===== src/rtl/ws2811_pkg.sv =====
// Shared types and width helpers for the WS2811 pixel streaming path.
package ws2811_pkg;

   typedef logic [23:0] rgb24_t;

   typedef enum logic [2:0] {
      ST_IDLE,
      ST_FETCH,
      ST_WAIT_ROM,
      ST_ISSUE,
      ST_WAIT_ACK,
      ST_WAIT_DONE,
      ST_DONE
   } seq_state_t;

   localparam int DEFAULT_UNITS_NUMBER          = 100;
   localparam int DEFAULT_PATTERN_COLORS_NUMBER = 128;
   localparam int DEFAULT_PATTERNS_NUMBER       = 4;
   localparam int DEFAULT_CW = $clog2(DEFAULT_PATTERN_COLORS_NUMBER);
   localparam int DEFAULT_PW = $clog2(DEFAULT_PATTERNS_NUMBER);

   // Index width for a count of n items; never narrower than one bit so a
   // single-entry table still gets a legal vector.
   function automatic int index_width(input int n);
      return (n > 1) ? $clog2(n) : 1;
   endfunction

endpackage


===== src/rtl/pattern_index_control.sv =====
// Pending pattern selector: wrap-around up/down counter driven by IR
// next/prev pulses. Simultaneous next and prev cancel out.
module pattern_index_control
   import ws2811_pkg::*;
#(
   parameter int  PATTERNS_NUMBER = DEFAULT_PATTERNS_NUMBER,
   localparam int PW              = index_width(PATTERNS_NUMBER)
)
(
   input  logic          clk,
   input  logic          reset,
   input  logic          next_cmd,
   input  logic          prev_cmd,
   output logic [PW-1:0] index
);

   // Step the index; power-of-two pattern count makes natural overflow the wrap.
   always_ff @(posedge clk) begin
      if (reset) begin
         index <= '0;
      end else if (next_cmd && !prev_cmd) begin
         index <= index + PW'(1);
      end else if (prev_cmd && !next_cmd) begin
         index <= index - PW'(1);
      end
   end

endmodule


===== src/rtl/pixel_frame_sequencer.sv =====
// Streams one frame of 24-bit colours from the pattern ROM into the WS2811
// transmitter, one word per LED, rotating the pattern by one colour per frame.
//
// Build option: PIXEL_FRAME_PENDING_TICK_EN -- when defined, a frame tick
// arriving mid-frame is remembered (one deep) and starts the next frame as
// soon as the sequencer returns to idle; otherwise such ticks are dropped.
//
// state        | meaning
// -------------+-------------------------------------------------------
// ST_IDLE      | waiting for a frame tick
// ST_FETCH     | present {active pattern, colour} to the ROM
// ST_WAIT_ROM  | one cycle of ROM read latency
// ST_ISSUE     | capture ROM word, strobe transmitter (when not busy)
// ST_WAIT_ACK  | wait for transmitter busy to rise
// ST_WAIT_DONE | wait for busy to fall, then next unit or finish
// ST_DONE      | one-cycle frame-done pulse
module pixel_frame_sequencer
   import ws2811_pkg::*;
#(
   parameter int  UNITS_NUMBER          = DEFAULT_UNITS_NUMBER,
   parameter int  PATTERN_COLORS_NUMBER = DEFAULT_PATTERN_COLORS_NUMBER,
   parameter int  PATTERNS_NUMBER       = DEFAULT_PATTERNS_NUMBER,
   localparam int CW                    = index_width(PATTERN_COLORS_NUMBER),
   localparam int PW                    = index_width(PATTERNS_NUMBER),
   localparam int UW                    = index_width(UNITS_NUMBER)
)
(
   input  logic             clkIN,
   input  logic             resetIN,
   input  logic             frameTickIN,
   input  logic             patternNextIN,
   input  logic             patternPrevIN,
   output logic [CW+PW-1:0] romAddressOUT,
   input  rgb24_t           romDataIN,
   input  logic             txBusyIN,
   output logic             txStartOUT,
   output rgb24_t           txDataOUT,
   output logic             frameActiveOUT,
   output logic             frameDoneOUT
);

   seq_state_t    state;
   seq_state_t    next_state;
   logic [UW-1:0] unit_index;
   logic [CW-1:0] colour_index;
   logic [CW-1:0] shift;
   logic [PW-1:0] active_pattern;
   logic [PW-1:0] pending_pattern;
   logic          tick_pending;
   logic          start_frame;
   logic          last_unit;

   pattern_index_control #(
      .PATTERNS_NUMBER (PATTERNS_NUMBER)
   ) u_pattern_index (
      .clk      (clkIN),
      .reset    (resetIN),
      .next_cmd (patternNextIN),
      .prev_cmd (patternPrevIN),
      .index    (pending_pattern)
   );

   assign start_frame    = (state == ST_IDLE) && (frameTickIN || tick_pending);
   assign last_unit      = (unit_index == UW'(UNITS_NUMBER - 1));
   assign frameActiveOUT = (state != ST_IDLE);
   assign frameDoneOUT   = (state == ST_DONE);

`ifdef PIXEL_FRAME_PENDING_TICK_EN
   // Remember one overrun tick; it is consumed by the idle cycle that follows.
   always_ff @(posedge clkIN) begin
      if (resetIN) begin
         tick_pending <= 1'b0;
      end else if (state == ST_IDLE) begin
         tick_pending <= 1'b0;
      end else if (frameTickIN) begin
         tick_pending <= 1'b1;
      end
   end
`else
   assign tick_pending = 1'b0;
`endif

   // Next-state decode for the per-unit handshake loop.
   always_comb begin
      next_state = state;
      unique case (state)
         ST_IDLE:      if (start_frame) next_state = ST_FETCH;
         ST_FETCH:     next_state = ST_WAIT_ROM;
         ST_WAIT_ROM:  next_state = ST_ISSUE;
         ST_ISSUE:     if (!txBusyIN) next_state = ST_WAIT_ACK;
         ST_WAIT_ACK:  if (txBusyIN) next_state = ST_WAIT_DONE;
         ST_WAIT_DONE: if (!txBusyIN) next_state = last_unit ? ST_DONE : ST_FETCH;
         ST_DONE:      next_state = ST_IDLE;
         default:      next_state = ST_IDLE;
      endcase
   end

   // State register plus the frame counters and registered ROM/transmit outputs.
   always_ff @(posedge clkIN) begin
      if (resetIN) begin
         state          <= ST_IDLE;
         unit_index     <= '0;
         colour_index   <= '0;
         shift          <= '0;
         active_pattern <= '0;
         romAddressOUT  <= '0;
         txDataOUT      <= '0;
         txStartOUT     <= 1'b0;
      end else begin
         state      <= next_state;
         txStartOUT <= 1'b0;
         unique case (state)
            ST_IDLE: begin
               if (start_frame) begin
                  unit_index     <= '0;
                  colour_index   <= shift;
                  shift          <= shift + CW'(1);
                  active_pattern <= pending_pattern;
               end
            end
            ST_FETCH: begin
               romAddressOUT <= {active_pattern, colour_index};
            end
            ST_ISSUE: begin
               // Holding off while busy keeps the strobe off a busy transmitter.
               if (!txBusyIN) begin
                  txDataOUT  <= romDataIN;
                  txStartOUT <= 1'b1;
               end
            end
            ST_WAIT_DONE: begin
               if (!txBusyIN && !last_unit) begin
                  unit_index   <= unit_index + UW'(1);
                  colour_index <= colour_index + CW'(1);
               end
            end
            default: begin
            end
         endcase
      end
   end

endmodule


===== config.mk =====
export PLATFORM = asap7
export DESIGN_NAME = pixel_frame_sequencer
export DESIGN_NICKNAME = d
export VERILOG_FILES = /design/src/rtl/ws2811_pkg.sv /design/src/rtl/pattern_index_control.sv /design/src/rtl/pixel_frame_sequencer.sv
export SDC_FILE = /design/constraint.sdc
export NUM_CORES = 1
export LEC_CHECK = 0
export ABC_AREA = 1
export BUFFER_PORTS_ARGS = -buffer_cell BUFx2_ASAP7_75t_R
export CAP_MARGIN = 10
export CELL_PAD_IN_SITES_DETAIL_PLACEMENT = 0
export CELL_PAD_IN_SITES_GLOBAL_PLACEMENT = 1
export CORE_UTILIZATION = 48
export CORNER = BC
export CTS_CLUSTER_DIAMETER = 15
export DETAILED_ROUTE_END_ITERATION = 10
export PLACE_DENSITY = 0.95
export SYNTH_ARGS = -nofsm -noshare
export SYNTH_HDL_FRONTEND = slang
export SYNTH_SLANG_ARGS = --single-unit
export TNS_END_PERCENT = 10

===== constraint.sdc =====
# times in ps, capacitances in fF
create_clock -name clkIN -period 460 [get_ports clkIN]
set_input_delay 23 -clock clkIN [delete_from_list [all_inputs] [get_ports clkIN]]
set_output_delay 23 -clock clkIN [all_outputs]
set_load 2 [all_outputs]

==> results.toml, run 1 <==
[status]
status = "finished, final reports clean"

[timing]
drv_slew = 0
slew_headroom_pct = 45.4
fin_crit_sh_pct = 56.4
fmax_mhz = 3850
hold-worst-slack_ps = 2.58
fin_setup_tns_ps = 0
finalHoldViolations = 0
grt_setup_unrepaired = "false"
fin_skew_ps = 3.56
min_period_ps = 259
tightest_slew_ps = 175
setup_viol = 0
setup_slack_ps = 201

[clock_tree]
cts_made_buffers = 9
cts.sinks = 62
cts_tree = "done"
root_buffer = "BUFx2"
htreeDepth = 3
cts_resized = 0
clk_latency_ps = 46
clkTransAtPathRegs_ps = 26
postCtsSetupRepairBufs = 0
cts_buffer_depth = 2

[placed_design]
placed_cells = 505
place_area_um2 = 53.5
dp_hpwl_um = 598
port_buffers = 65
gp_congestion = 0.548
pre_cts_ws_ps = 202

[routing]
vias_per_cell = 6.03
ant_nets = 0
drc = 0
wirelength_um = 819
vias = 3298
dr.pass1.iters = 3
wire_per_inst_um = 1.50
drtIter0Drc = 97

[pwr]
total_power_uw = 552
power.leakage_nw = 36.7
powerDensity_mw_per_mm2 = 9550
ir_worst_vdd_mv = 3.44

[logic_synthesis]
synth-seq-cells = 62
syn-num-nets = 419
synth_cell_type_count = 28
synth.avg_cell_area_um2 = 0.125
syn_area_um2 = 48.7
yosysSeqAreaShare_pct = 37.1
synth_cells = 389
ys_warn_count = 1

[finish]
diodes = 0
syn2layout_area_growth_pct = 18.9
fin_area_um2 = 57.9
nets = 500
drive_above_1_share_pct = 40.6
fin_util_pct = 59.6
instances_no_fill = 547
nFillCells = 472

[setup_path]
crit_path_end_kind = "flip-flop"
critical_path_class = "flip-flop to flip-flop"
cp_data_required_time_ps = 498
critPathLaunchType = "flip-flop"
arrival_ps = 297
critPathMaxFanout = 14

[floorplanning]
core-area_um2 = 97.1
initial_core_util_pct = 50.1
pin_count = 66
rows = 36
die_x_um = 12.1
die_area_um2 = 146
die_y_um = 12.1

[grt]
grt_max_degree = 50
use_m2_pct = 15.2
grt_overflow_total = 0
gr-usage-m3_pct = 14.4
m4_usage_pct = 1.74
track_usage_pct = 7.12
top_usage_layer = "M2"
grt_pass1_vias = 3235
grt_first_pass_wirelength_um = 1380

[min_path]
hold_path_class = "input port to flip-flop"

[flow_run]
maxCapViolations = 0
[cell usage after synthesis (all sizes together)]
library cell / instances / area [µm²]
OA21: 7 / 0.714
XOR2: 5 / 0.802
OAI21: 8 / 0.933
DFFHQN: 62 / 18.1
AOI21: 26 / 3.03
AO21: 16 / 1.40
NAND3: 2 / 0.321
AND2: 7 / 0.612
OA211: 33 / 3.85
BUF: 21 / 2.03
NOR2: 33 / 3.12
INV: 61 / 2.86
NAND2: 84 / 8.34
AOI211: 3 / 0.525
OR3: 2 / 0.175
OR2: 2 / 0.175
AOI22: 1 / 0.146
XNOR2: 2 / 0.321
OR4: 1 / 0.102
AND3: 13 / 1.14
[logic make-up after synthesis]
group                  count (synthesis)  share of synthesized area (%)
flip-flops                            62                           37.1
AND/OR/NAND/NOR                      144                           28.7
XOR/XNOR                               7                           2.31
AO/OA/AOI/OAI                         94                           21.8
buffers and inverters                 82                           10.0
[worst max-delay path: stages (launching register included)]
cell and delay [ps]:
DFFHQNx1 64, NOR2x2 21, NAND2x2 32, INVx2 32, NAND2x2 23, NAND2x2 36
AO21x1 29, NOR2x1 8
[registers in the layout (all words and copies together) (netlist names)]
signal,flops
txStartOUT,1
shift,7
romAddressOUT,9
u_pattern_index.index,2
active_pattern,2
unit_index,7
colour_index,7
state,3
txDataOUT,24
[layout make-up]
cell class                      instances  area [µm²]  area share, %
Clock buffer                           13        2.20           3.81
Clock inverter                          3       0.277          0.479
Inverter                               61        2.86           4.94
Multi-Input combinational cell        245        25.7           44.4
Sequential cell                        62        18.1           31.3
Tap cell                               72        2.10           3.63
Timing Repair Buffer                   91        6.63           11.5
[metal layers]
metal,routed length (µm),vias to the layer above
M2,326,1696
M3,398,156
M7,0,-
M4,51,46
M5,41,0
M6,0,0
M1,-,1400
[power breakdown]
group          total, mW  internal (mW)  switching, mW  leakage [nW]
combinational      0.105         0.0426         0.0625          24.4
sequential         0.231          0.220         0.0105          10.2
clock              0.216          0.132         0.0843          2.20
total              0.552          0.395          0.157          36.7
[worst paths after layout]
kind                                   startpoint                       end  slack [ps]  cells past startpoint
worst min register to register  active_pattern[0]         active_pattern[0]          38                      1
worst max-delay path                     state[0]           colour_index[1]         201                      7
worst min-delay path                patternPrevIN  u_pattern_index.index[0]           3                      3
worst max register to register           state[0]           colour_index[1]         201                      7
[layout by cell type (no fill, tap or decap)]
cell type,n
BUFx2,100
NAND2x1,67
DFFHQNx1,62
INVx1,52
OA211x2,33
NOR2x1,29
AOI21x1,26
NAND2x2,17
AO21x1,16
AND3x1,13
OAI21x1,8
INVx2,7
AND2x2,7
OA21x2,7
XOR2x2,5
NOR2x2,4
INVx5,3
AOI211x1,3
BUFx24,3
INVx3,2
NAND3x1,2
OR3x1,2
OR2x2,2
XNOR2x2,2
AOI22x1,1
OR4x1,1
BUFx12,1
[timing repair]
action / CTS / global route
hold buffers: 26 / 0
endpoints found under the setup margin: 0 / 0
hold endpoints to repair: 27 / 0
Power figures use the tool's default switching activity.
==> run 2: changes to the inputs <==
CORE_UTILIZATION = 44   (was 48)
PLACE_DENSITY = 0.93   (was 0.95)
clock period = 270 ps   (was 460 ps; I/O delays follow)
==> results.toml, run 2 (synthesis results as in run 1) <==
[clock_tree]
cts_tree = "done"
clkTransAtPathRegs_ps = 24
cts.sinks = 62
htreeDepth = 3
cts_buffer_depth = 2
postCtsSetupRepairBufs = 0
root_buffer = "BUFx2"
cts_resized = 0
clk_latency_ps = 46
cts_made_buffers = 9

[setup_path]
arrival_ps = 256
critical_path_class = "flip-flop to flip-flop"
cp_data_required_time_ps = 305
crit_path_end_kind = "flip-flop"
critPathMaxFanout = 13
critPathLaunchType = "flip-flop"

[floorplanning]
die_x_um = 12.5
initial_core_util_pct = 45.3
rows = 38
pin_count = 66
die_y_um = 12.5
die_area_um2 = 157
core-area_um2 = 107

[grt]
grt_overflow_total = 0
grt_first_pass_wirelength_um = 1480
grt_max_degree = 39
track_usage_pct = 7.32
grt_pass1_vias = 3370

[timing]
fin_setup_tns_ps = 0
min_period_ps = 221
fmax_mhz = 4530
fin_skew_ps = 3.51
tightest_slew_ps = 160
finalHoldViolations = 0
hold-worst-slack_ps = 2.89
fin_crit_sh_pct = 81.7
drv_slew = 0
grt_setup_unrepaired = "false"
slew_headroom_pct = 50.0
setup_viol = 0

[finish]
fin_util_pct = 55.7
nets = 532
syn2layout_area_growth_pct = 23.0
instances_no_fill = 583
nFillCells = 511
drive_above_1_share_pct = 44.4
final_common_cell = "BUFx2"
largest-register = "txDataOUT"
mostFrequentLayoutCells = "BUFx2, NAND2x1, DFFHQNx1"
reg_top3 = "txDataOUT (24), romAddressOUT (9)"
regArea_um2 = 18.1
largest_register_ffs = 24
diodes = 0
multiInputGateArea_um2 = 25.7

[pwr]
ir_worst_vdd_mv = 6.16
powerDensity_mw_per_mm2 = 14600
total_power_uw = 874
power.leakage_nw = 38.1

[routing]
wirelength_um = 876
ant_nets = 0
drtIter0Drc = 64
vias = 3412
dr.pass1.iters = 4
drc = 0
vias_per_cell = 5.85
wire_per_inst_um = 1.50

[placed_design]
gp_congestion = 0.550
port_buffers = 65
placed_cells = 515
dp_hpwl_um = 619

[flow_run]
maxCapViolations = 0

[status]
status = "finished, final reports clean"

[min_path]
hold_path_class = "input port to flip-flop"
==> run 2: cell count changes in the layout (fill, tap and decap cells not counted) <==
cell	delta
BUFx2	+27
BUFx3	+5
BUFx24	-2
BUFx12	+1
BUFx6f	+1
INVx3	+1
INVx5	-1
==> run 2: stage by stage <==
stage	worst slack, ps	area [µm²]
floorplan	86.7	48.7
global placement	49.8	54.2
detailed placement	46.0	54.2
CTS	49.2	59.9
global route	41.5	59.9
finish	49.3	59.9
==> run 2: final cells by class <==
cell class	instances	share of cell area, %
clock buffer	13	2.73
multi-input combinational	245	42.9
clock inverter	3	0.414
sequential	62	30.2
inverter	61	4.77
timing repair buffer	123	15.2
tap	76	3.70
==> run 2: critical path, stage by stage (launching register included) <==
cell and delay [ps]:
DFFHQNx1 54, INVx3 16, NOR2x2 14, NAND2x2 9, INVx2 22, NAND2x2 12, NAND2x2 35, BUFx3 29
NAND2x2 8, AOI21x1 8
==> run 2: repair_timing <==
action,in CTS,in global routing
endpoints found under the setup margin,0,0
hold buffers,52,0
hold endpoints to repair,27,0
==> run 2: path summary, 6_finish.rpt <==
check / from / to / slack [ps] / depth (start not counted)
setup / recovery: state[1] / unit_index[2] / 49 / 9
hold / removal: patternPrevIN / u_pattern_index.index[0] / 3 / 4
setup reg to reg: state[1] / unit_index[2] / 49 / 9
hold reg to reg: active_pattern[0] / active_pattern[0] / 38 / 1
==> run 2: per-layer routing <==
layer	wire length [µm]	GRT usage [%]	vias up
M7	0	0	-
M6	0	0	0
M5	41	3.42	0
M4	58	1.90	47
M3	430	15.0	129
M2	346	15.5	1772
M1	-	-	1464
==> run 2: where the power goes <==
part           leakage, nW  total (mW)  switching (mW)  internal (mW)
combinational         26.3       0.191           0.109         0.0822
sequential            10.2       0.393          0.0181          0.375
clock                 1.53       0.290           0.135          0.155
total                 38.1       0.874           0.262          0.612
